`config.mk`:
```
export PLATFORM = asap7
export DESIGN_NAME = ps2_line_assembler_flat
export DESIGN_NICKNAME = d
export VERILOG_FILES = /design/src/rtl/ps2_line_assembler_if.sv /design/src/rtl/ps2_line_assembler.sv /design/src/flat_wrapper.sv
export SDC_FILE = /design/constraint.sdc
export NUM_CORES = 1
export LEC_CHECK = 0
export BUFFER_PORTS_ARGS = -buffer_cell BUFx2_ASAP7_75t_R
export CELL_PAD_IN_SITES_DETAIL_PLACEMENT = 0
export CELL_PAD_IN_SITES_GLOBAL_PLACEMENT = 1
export CORE_UTILIZATION = 45
export CORNER = TC
export DETAILED_ROUTE_END_ITERATION = 10
export HOLD_SLACK_MARGIN = 15.0
export PLACE_DENSITY_LB_ADDON = 0.1
export SYNTH_ARGS = -nofsm -noshare
export SYNTH_HDL_FRONTEND = slang
export SYNTH_SLANG_ARGS = --single-unit
```
`constraint.sdc`:
```
# times in ps, capacitances in fF
create_clock -name clock -period 4520 [get_ports clock]
set_input_delay 678 -clock clock [delete_from_list [all_inputs] [get_ports clock]]
set_output_delay 678 -clock clock [all_outputs]
set_load 5 [all_outputs]
```
`src/rtl/ps2_line_assembler_if.sv`:
```
// ps2_line_if: committed-line hand-off from the PS/2 line assembler to the
// display controller.
//   ps2_line_content  last committed line, character 0 in the MSB byte
//   ps2_line_ready    one-cycle pulse, content is valid in the same cycle
// master = producer (line assembler), slave = consumer (display controller).
interface ps2_line_if #(parameter int CHARS = 32);
  logic [8*CHARS-1:0] ps2_line_content;
  logic               ps2_line_ready;

  modport master (output ps2_line_content, output ps2_line_ready);
  modport slave  (input  ps2_line_content, input  ps2_line_ready);
endinterface

```
`src/rtl/ps2_line_assembler.sv`:
```
// ps2_line_assembler: builds a CHARS-character ASCII line from decoded PS/2
// keystrokes and commits it on Enter.
//   clock       system clock, rising edge
//   reset       asynchronous, active-high
//   key_strobe  one-cycle pulse marking a decoded key
//   key_ascii   ASCII code, valid with key_strobe
//   line_bus    ps2_line_if master: committed line + ready pulse
//   edit_line   live edit buffer (unused positions are spaces)
//   cursor      next write position, 0..CHARS
//   overflow    sticky: a printable key was dropped on a full line
//
// state  | meaning
// EDIT   | process one key per cycle (pending entry first, else the strobe)
// COMMIT | one cycle: clear edit buffer, cursor, overflow; end ready pulse
module ps2_line_assembler #(
  parameter  int CHARS = 32,
  localparam int CW    = $clog2(CHARS + 1)
) (
  input  logic               clock,
  input  logic               reset,
  input  logic               key_strobe,
  input  logic [7:0]         key_ascii,
  ps2_line_if.master         line_bus,
  output logic [8*CHARS-1:0] edit_line,
  output logic [CW-1:0]      cursor,
  output logic               overflow
);

  typedef enum logic {EDIT, COMMIT} state_t;

  localparam logic [8*CHARS-1:0] SPACES = {CHARS{8'h20}};
  localparam logic [CW-1:0]      FULL   = CW'(CHARS);
  localparam logic [CW-1:0]      ONE    = CW'(1);
  localparam logic [7:0]         KEY_BS = 8'h08;
  localparam logic [7:0]         KEY_CR = 8'h0D;

  state_t             state;
  logic               pend_valid;
  logic [7:0]         pend_data;
  logic [8*CHARS-1:0] content_q;
  logic               ready_q;

  logic               proc_valid;
  logic [7:0]         proc_code;
  logic               is_print;
  logic               wr_en;
  logic [CW-1:0]      wr_pos;
  logic [7:0]         wr_byte;
  logic [8*CHARS-1:0] edit_nxt;

  assign line_bus.ps2_line_content = content_q;
  assign line_bus.ps2_line_ready   = ready_q;

  // A pending key always goes ahead of a same-cycle strobe to keep key order.
  always_comb begin
    proc_valid = pend_valid | key_strobe;
    proc_code  = pend_valid ? pend_data : key_ascii;
    is_print   = (proc_code >= 8'h20) && (proc_code <= 8'h7E);
    wr_en      = 1'b0;
    wr_pos     = cursor;
    wr_byte    = proc_code;
    if (proc_valid && is_print && cursor != FULL) begin
      wr_en = 1'b1;
    end else if (proc_valid && proc_code == KEY_BS && cursor != '0) begin
      wr_en   = 1'b1;
      wr_pos  = cursor - ONE;
      wr_byte = 8'h20;
    end
    edit_nxt = edit_line;
    for (int i = 0; i < CHARS; i++) begin
      if (wr_en && int'(wr_pos) == i) edit_nxt[8*(CHARS-1-i) +: 8] = wr_byte;
    end
  end

  always_ff @(posedge clock or posedge reset) begin
    if (reset) begin
      state      <= EDIT;
      pend_valid <= 1'b0;
      pend_data  <= '0;
      content_q  <= SPACES;
      ready_q    <= 1'b0;
      edit_line  <= SPACES;
      cursor     <= '0;
      overflow   <= 1'b0;
    end else begin
      case (state)
        EDIT: begin
          ready_q <= 1'b0;
          // While the pending entry is consumed, a new strobe takes its place.
          pend_valid <= pend_valid & key_strobe;
          if (pend_valid) pend_data <= key_ascii;
          edit_line <= edit_nxt;
          if (proc_valid) begin
            if (is_print) begin
              if (cursor != FULL) cursor   <= cursor + ONE;
              else                overflow <= 1'b1;
            end else if (proc_code == KEY_BS) begin
              if (cursor != '0) cursor <= cursor - ONE;
            end else if (proc_code == KEY_CR && cursor != '0) begin
              content_q <= edit_line;
              ready_q   <= 1'b1;
              state     <= COMMIT;
            end
          end
        end
        COMMIT: begin
          edit_line <= SPACES;
          cursor    <= '0;
          overflow  <= 1'b0;
          ready_q   <= 1'b0;
          state     <= EDIT;
          if (key_strobe) begin
            pend_valid <= 1'b1;
            pend_data  <= key_ascii;
          end
        end
        default: state <= EDIT;
      endcase
    end
  end

endmodule

```
`src/flat_wrapper.sv`:
```
// flat-port wrapper written by rule: the top's interface ports become plain ports
module ps2_line_assembler_flat 
#(
  parameter  int CHARS = 32,
  localparam int CW    = $clog2(CHARS + 1)
)
  (clock, reset, key_strobe, key_ascii, edit_line, cursor, overflow, line_bus_ps2_line_content, line_bus_ps2_line_ready);
  ps2_line_if #(.CHARS(CHARS)) line_bus_i ();
  input  logic clock;
  input  logic reset;
  input  logic key_strobe;
  input  logic [7:0] key_ascii;
  output logic [8*CHARS-1:0] edit_line;
  output logic [CW-1:0] cursor;
  output logic overflow;
  output wire logic [$bits(line_bus_i.ps2_line_content)-1:0] line_bus_ps2_line_content;
  output wire logic [$bits(line_bus_i.ps2_line_ready)-1:0] line_bus_ps2_line_ready;
  assign line_bus_ps2_line_content = line_bus_i.ps2_line_content;
  assign line_bus_ps2_line_ready = line_bus_i.ps2_line_ready;
  ps2_line_assembler #(.CHARS(CHARS)) u_core (.clock(clock), .reset(reset), .key_strobe(key_strobe), .key_ascii(key_ascii), .line_bus(line_bus_i), .edit_line(edit_line), .cursor(cursor), .overflow(overflow));
endmodule
```
==> results of run 1 <==
[placed cells by master (no fill, tap or decap), types with 5 or more instances in the layout]
cell                       n
BUFx2_ASAP7_75t_R        531
INVx1_ASAP7_75t_R        530
DFFASRHQNx1_ASAP7_75t_R  529
TIEHIx1_ASAP7_75t_R      529
NAND2x1_ASAP7_75t_R      277
OA21x2_ASAP7_75t_R       265
AND3x1_ASAP7_75t_R       213
AO21x1_ASAP7_75t_R       185
OA211x2_ASAP7_75t_R       56
AOI21x1_ASAP7_75t_R       41
AO21x2_ASAP7_75t_R        34
BUFx16f_ASAP7_75t_R       28
AND2x2_ASAP7_75t_R        21
OR4x1_ASAP7_75t_R         17
NOR2x1_ASAP7_75t_R        16
OR3x1_ASAP7_75t_R         12
BUFx8_ASAP7_75t_R         12
AND3x2_ASAP7_75t_R        11
AO32x1_ASAP7_75t_R         9
AO211x2_ASAP7_75t_R        8
BUFx6f_ASAP7_75t_R         8
NAND3x1_ASAP7_75t_R        6
AND4x1_ASAP7_75t_R         6
AO31x2_ASAP7_75t_R         6
NOR3x1_ASAP7_75t_R         6
BUFx10_ASAP7_75t_R         6
BUFx3_ASAP7_75t_R          6
NOR2x2_ASAP7_75t_R         5
[flip-flops by register name (all words and copies together) (netlist names)]
register	flops
u_core.cursor	6
u_core.edit_line	256
u_core.line_bus.ps2_line_content	256
u_core.overflow	1
u_core.pend_data	8
u_core.pend_valid	1
u_core.state	1
[power by group through the flow]
stage	clock (uW)	combinational, uW	sequential (uW)
floorplan	0	145	163
global placement	0	189	166
detailed placement	0	189	167
CTS	108	190	164
global route	112	197	166
finish	107	189	164
[metal layers]
metal / vias to the layer above / part of all wire / wire length (um) / GRT usage
M1: 9067 / - / - / -
M2: 15000 / 0.36 / 3480 / 0.295
M3: 1976 / 0.49 / 4720 / 0.255
M4: 359 / 0.11 / 1110 / 0.0337
M5: 0 / 0.036 / 352 / 0.0233
M6: 0 / 0 / 0 / 0
M7: - / 0 / 0 / 0
[area by class of cell]
class | count | area (um2) | area share
tie cells | 529 | 23.1 | 0.0539
flip-flops and latches | 529 | 201 | 0.467
clock inverters | 10 | 0.962 | 0.00224
clock buffers | 46 | 12.2 | 0.0284
multi-input cells | 1227 | 120 | 0.280
repair buffers | 547 | 41.4 | 0.0965
well taps | 258 | 7.52 | 0.0175
inverters | 532 | 23.4 | 0.0546
[critical path: stages]
cell and delay, ps:
BUFx2_ASAP7_75t_R 18, OA211x2_ASAP7_75t_R 88, AND4x1_ASAP7_75t_R 51, BUFx10_ASAP7_75t_R 28, BUFx6f_ASAP7_75t_R 68, BUFx3_ASAP7_75t_R 125
OA21x2_ASAP7_75t_R 49
[worst max path at each step]
stage / start / endpoint / slack [ps] / depth (start not counted)
final: key_ascii[0] / u_core.line_bus.ps2_line_content[205] / 3401 / 7
after global placement: key_ascii[0] / u_core.line_bus.ps2_line_content[207] / 3252 / 7
after CTS: key_ascii[0] / u_core.line_bus.ps2_line_content[5] / 3357 / 7
after global routing: key_ascii[0] / u_core.line_bus.ps2_line_content[211] / 3395 / 7
after detailed placement: key_ascii[0] / u_core.line_bus.ps2_line_content[205] / 3255 / 7
after floorplan: reset / u_core.edit_line[101] / 1729 / 1
[logic make-up after synthesis]
kind of cell	Yosys count	synth area share
AOI/OAI and AO/OA	619	0.181
xor gates and xnor gates	3	0.00135
adders and majority gates	1	0.000369
buffers and inverters	677	0.0989
DFF	529	0.564
other	1	0.000123
and+or+nand+nor	604	0.155
[per-stage QoR]
stage / hold WS (ps) / power [uW] / setup WS [ps] / std cells / utilization
after floorplan: 69.0 / 308 / 1729 / 2962 / -
after global placement: 69.3 / 355 / 3252 / 3620 / 0.532
after detailed placement: 69.7 / 356 / 3255 / 3620 / 0.532
after CTS: 57.9 / 463 / 3357 / 3676 / 0.548
after global routing: 60.4 / 475 / 3395 / 3678 / 0.550
final: 57.0 / 461 / 3401 / 3678 / 0.550
[Yosys cell counts (6+ instances only)]
| master | n | area share |
|---|---|---|
| AND3x1_ASAP7_75t_R | 213 | 0.052 |
| NAND2x1_ASAP7_75t_R | 277 | 0.068 |
| DFFASRHQNx1_ASAP7_75t_R | 529 | 0.56 |
| NOR3x1_ASAP7_75t_R | 6 | 0.0027 |
| AO21x2_ASAP7_75t_R | 34 | 0.0098 |
| AO21x1_ASAP7_75t_R | 185 | 0.045 |
| OR4x1_ASAP7_75t_R | 17 | 0.0049 |
| NAND3x1_ASAP7_75t_R | 6 | 0.0027 |
| AND3x2_ASAP7_75t_R | 11 | 0.0032 |
| INVx1_ASAP7_75t_R | 531 | 0.065 |
| NOR2x1_ASAP7_75t_R | 16 | 0.0039 |
| AND2x2_ASAP7_75t_R | 21 | 0.0052 |
| BUFx2_ASAP7_75t_R | 124 | 0.025 |
| AO31x2_ASAP7_75t_R | 6 | 0.0039 |
| OA211x2_ASAP7_75t_R | 56 | 0.018 |
| BUFx6f_ASAP7_75t_R | 7 | 0.0029 |
| OA21x2_ASAP7_75t_R | 265 | 0.076 |
| BUFx3_ASAP7_75t_R | 11 | 0.0027 |
| AO32x1_ASAP7_75t_R | 9 | 0.0030 |
| OR3x1_ASAP7_75t_R | 12 | 0.0030 |
| AOI21x1_ASAP7_75t_R | 41 | 0.013 |
| AO211x2_ASAP7_75t_R | 8 | 0.0052 |
| AND4x1_ASAP7_75t_R | 6 | 0.0017 |
==> impl_metrics.ini, run 1 <==
[run_status]
result_of_the_run = finished clean

[pwr]
netSwitchingPower_uw = 190
worst_ir_drop_vdd_uv = 506
power.sequential.fraction = 0.356
power_report.internal_total_uw = 271
share_comb_of_total_power = 0.411
power.switching_fraction = 0.412
power_density_nw_per_um2 = 1070
power.static_leakage_uw = 0.335
power_frac_clock = 0.233

[placed_design]
place_area_um2 = 415
buffer_ports.inserted = 530
hpwlAfterDp_um = 6770
gp_congestion = 0.563

[critical_path]
arrival_ps = 1198
path_max_fanout = 130
setup.worst_path.end_class = flip-flop
worstSetupPathType = primary input to flip-flop
rr_endpoint = u_core.line_bus.ps2_line_content[205]
worstRegToRegCells = 8
regToRegStartpoint = u_core.pend_valid
critical_path_launch_point_type = primary input
worst_ep_required_time_ps = 4599
reg2reg_setup_slack_ps = 3832

[final_layout]
final_layout_net_count = 3407
final_layout_size_suffix_gt1_frac = 0.301
stdcell_area_um2 = 429
fillers = 4281
area.growth.synth_to_final_pct = 20.6
number_of_antenna_diodes = 0

[timing]
unrepaired_setup_endpoints_after_global_routing = no
period_minus_slack_ps = 1119
slew_viol_final = 0
fmaxAchievable_mhz = 894
setup_total_negative_slack_ps = 0
finalSetupViolCount = 0
min_period_over_period = 0.247
finalHoldViolations = 0
clock_skew_ps = 15.1
tightest_slew_ps = 281
slew_headroom = 0.121

[synth]
synth_top_flop_cell = DFFASRHQNx1_ASAP7_75t_R
cell_count_after_synthesis = 2434
post_synthesis_sequential_area_ratio = 0.564
synth-warning-count = 1
ys_seq_elements = 529
syn-mean-instance-area_um2 = 0.146
syn_area_um2 = 356
asyncSetResetFlopFracSynth = 1.00
synth_cell_type_count = 41

[route]
route.detailed.drc = 0
wirelength_um = 9660
avgViaCountPerCell = 7.18
routedWlPerCell_um = 2.63
drt_first_iter_violations = 711
route.vias.total = 26400
route.antenna.remaining_nets = 0
detailedRoute.firstPassIterationCount = 4

[clock_network]
htreeDepth = 1
cts_buffers = 30
tritoncts_num_sinks = 529
cts_resized = 0
clk_latency_ps = 107
root_buffer = BUFx8_ASAP7_75t_R
cts_buffer_depth = 3
post-cts-setup-buffer-count = 0
tritoncts = done
path_clk_slew_ps = 19
cts.hold.buffers_added = 0

[die]
floorplan.rows = 103
start_util = 0.456
die_width_um = 30.1
pin_count = 531
die_area_um2 = 907
dieHeight_um = 30.1
core_um2 = 781

[min_path]
hold_path_depth = 2
hold_path_class = flip-flop to flip-flop
min_to = u_core.line_bus.ps2_line_content[83]
worst_hold_startpoint = u_core.edit_line[83]

[grt]
first_global_vias = 23000
globalRouteOverflowTotal = 0
first_pass_grt_wire_length_um = 13900
grt_start_max_net_pins = 182
globalRouteTotalUtil = 0.124

[job]
max-cap-violations = 0
Power figures use the tool's default switching activity.
==> run 2, diff against run 1 <==
Settings changed: ABC_AREA set to 1, CORE_UTILIZATION 45 to 41.
Clock period 4520 ps to 920 ps, I/O delays scaled along.
==> run 2 against run 1 <==
Compared with the run above: combinational power rose to 4.3 times the previous value; clock-buffer cell count decreased by 1; sequential share of layout area decreased by 2.0 points.
==> impl_metrics.ini, run 2 <==
[run_status]
result_of_the_run = finished clean

[critical_path]
rr_endpoint = u_core.edit_line[194]
worstSetupPathType = flip-flop to flip-flop
worstRegToRegCells = 12
worst_ep_required_time_ps = 1010
critical_path_launch_point_type = flip-flop
setup.worst_path.end_class = flip-flop
regToRegStartpoint = u_core.pend_valid
worstPathBufferInverterCount = 3
timing.critical_path.mode_cell = NAND2x1_ASAP7_75t_R
timing.critical_path.cells = NAND2x1 -> INVx1 -> NOR2x1 -> NAND2x1 -> NOR3x1 -> NAND2x1 -> OAI21x1 -> INVx2 -> NOR2x1 -> BUFx10 -> NAND3x1 -> OAI21x1
arrival_ps = 833
path_max_fanout = 57
critical_path.slowest_cell = DFFASRHQNx1_ASAP7_75t_R
reg2reg_setup_slack_ps = 177
crit_start = u_core.pend_valid
crit_family = simple AND/OR/NAND/NOR gates
worst_path_largest_cell_delay_ps = 168

[final_layout]
final_layout_net_count = 3465
layout_commonest_cell = INVx1_ASAP7_75t_R
area.growth.synth_to_final_pct = 19.6
number_of_antenna_diodes = 0
final_cell_mix = INVx1_ASAP7_75t_R, BUFx2_ASAP7_75t_R, DFFASRHQNx1_ASAP7_75t_R, TIEHIx1_ASAP7_75t_R, NOR2x1_ASAP7_75t_R
final_layout_size_suffix_gt1_frac = 0.197
final_core_util = 0.496

[clock_network]
path_clk_slew_ps = 19
cts_buffers = 30
cts_resized = 0
tritoncts = done
clk_latency_ps = 105
root_buffer = BUFx8_ASAP7_75t_R
htreeDepth = 1
tritoncts_num_sinks = 529
cts.hold.buffers_added = 0
post-cts-setup-buffer-count = 0
cts_buffer_depth = 3

[die]
die_area_um2 = 1040
core_um2 = 905
pin_count = 531
dieHeight_um = 32.2
die_width_um = 32.2
start_util = 0.414
floorplan.rows = 111

[grt]
grt_start_max_net_pins = 122
globalRouteTotalUtil = 0.106
globalRouteOverflowTotal = 0
first_pass_grt_wire_length_um = 13900
first_global_vias = 22900

[route]
route.vias.total = 25100
route.detailed.drc = 0
route.antenna.remaining_nets = 0
wirelength_um = 9380
detailedRoute.firstPassIterationCount = 6
avgViaCountPerCell = 6.69
drt_first_iter_violations = 636
routedWlPerCell_um = 2.50

[pwr]
power_density_nw_per_um2 = 4830
power.switching_fraction = 0.420
worst_ir_drop_vdd_uv = 1980
power_frac_clock = 0.238
netSwitchingPower_uw = 909
share_comb_of_total_power = 0.371
power.sequential.fraction = 0.391
power_report.internal_total_uw = 1260
power.static_leakage_uw = 0.332

[synth]
yosys.area_share.adder = 0
yosysTopAreaCell = DFFASRHQNx1_ASAP7_75t_R
ys_seq_elements = 529
synth_top_area_frac = 0.535
synth-simple-area-share = 0.207
synth_xor_area_frac = 0.00385
synth-warning-count = 1
main_combinational_cell_family_by_area_after_synthesis = simple AND/OR/NAND/NOR gates
post_synth_most_frequent_cells = INVx1_ASAP7_75t_R, DFFASRHQNx1_ASAP7_75t_R, NOR2x1_ASAP7_75t_R
synth_top_flop_cell = DFFASRHQNx1_ASAP7_75t_R
syn-mean-instance-area_um2 = 0.151
post_synthesis_sequential_area_ratio = 0.535
asyncSetResetFlopFracSynth = 1.00
synth_cell_type_count = 30
yosysMostFrequentCell = INVx1_ASAP7_75t_R
compound_gate_portion_of_the_synthesized_area = 0.152
syn_area_um2 = 375
yosys-top-cells-area = DFFASRHQNx1_ASAP7_75t_R, NAND3x1_ASAP7_75t_R, NOR2x1_ASAP7_75t_R
cell_count_after_synthesis = 2474

[placed_design]
buffer_ports.inserted = 530
hpwlAfterDp_um = 6970
gp_congestion = 0.576
pre_cts_ws_ps = 223

[timing]
clock_skew_ps = 13.2
slew_headroom = 0.182
fmaxAchievable_mhz = 1350
worst_slack_ps = 177
finalHoldViolations = 0
slew_viol_final = 0
min_period_over_period = 0.808
setup_total_negative_slack_ps = 0
finalSetupViolCount = 0
period_minus_slack_ps = 743
tightest_slew_ps = 262
unrepaired_setup_endpoints_after_global_routing = no

[job]
max-cap-violations = 0

[min_path]
hold_path_class = primary input to async pin
run 2: power groups by stage:
stage | clock network (uW) | logic (uW) | registers (uW)
global placement | 0 | 807 | 860
detailed placement | 0 | 811 | 861
floorplan | 0 | 614 | 847
finish | 516 | 804 | 846
CTS | 523 | 812 | 847
global route | 542 | 841 | 855
run 2: worst max-delay path by stage:
stage                                  endpoint  slack (ps)  cells past startpoint
final                     u_core.edit_line[194]         177                     12
after global routing      u_core.edit_line[193]         159                     12
after floorplan           u_core.edit_line[101]          72                      1
after detailed placement  u_core.edit_line[193]         223                     10
after CTS                 u_core.edit_line[193]         212                     10
after global placement    u_core.edit_line[188]         233                     10
run 2: final cells by class:
type	count	area, um2
clock inverters	10	0.860
multi-input cells	1234	136
clock buffers	45	11.8
flip-flops and latches	529	201
repair buffers	563	42.6
inverters	567	25.1
tie cells	529	23.1
well taps	278	8.11
fillers	4915	456
run 2: per-stage QoR:
stage	instance area, um2	hold WS [ps]	std cells	total power (uW)
after floorplan	398	54.9	3002	1460
after global placement	436	56.7	3700	1670
after detailed placement	436	56.8	3700	1670
after CTS	448	48.1	3755	2180
after global routing	448	39.7	3755	2240
final	448	43.1	3755	2170
run 2: cells by family (layout without fill, tap and decap cells):
logic type | count (synthesis) | after routing
xor gates and xnor gates | 9 | 9
AOI/OAI and AO/OA | 556 | 556
buffers and inverters | 710 | 1185
other | 1 | 529
and+or+nand+nor | 669 | 669
DFF | 529 | 529
run 2: metal layers:
layer  track usage  vias up  wire length, um
M6               0        0               12
M5          0.0210        2              364
M1               -     8972                -
M4          0.0343      360              939
M7               0        -                0
M2           0.253    14300             3580
M3           0.214     1481             4480
run 2: worst reg2reg max path: cells and delay by family (launching register included):
kind                   cells  stage delay (ps)
buffers and inverters      3              111
flip-flops                 1              168
AND/OR/NAND/NOR            7              387
AO/OA/AOI/OAI              2               64
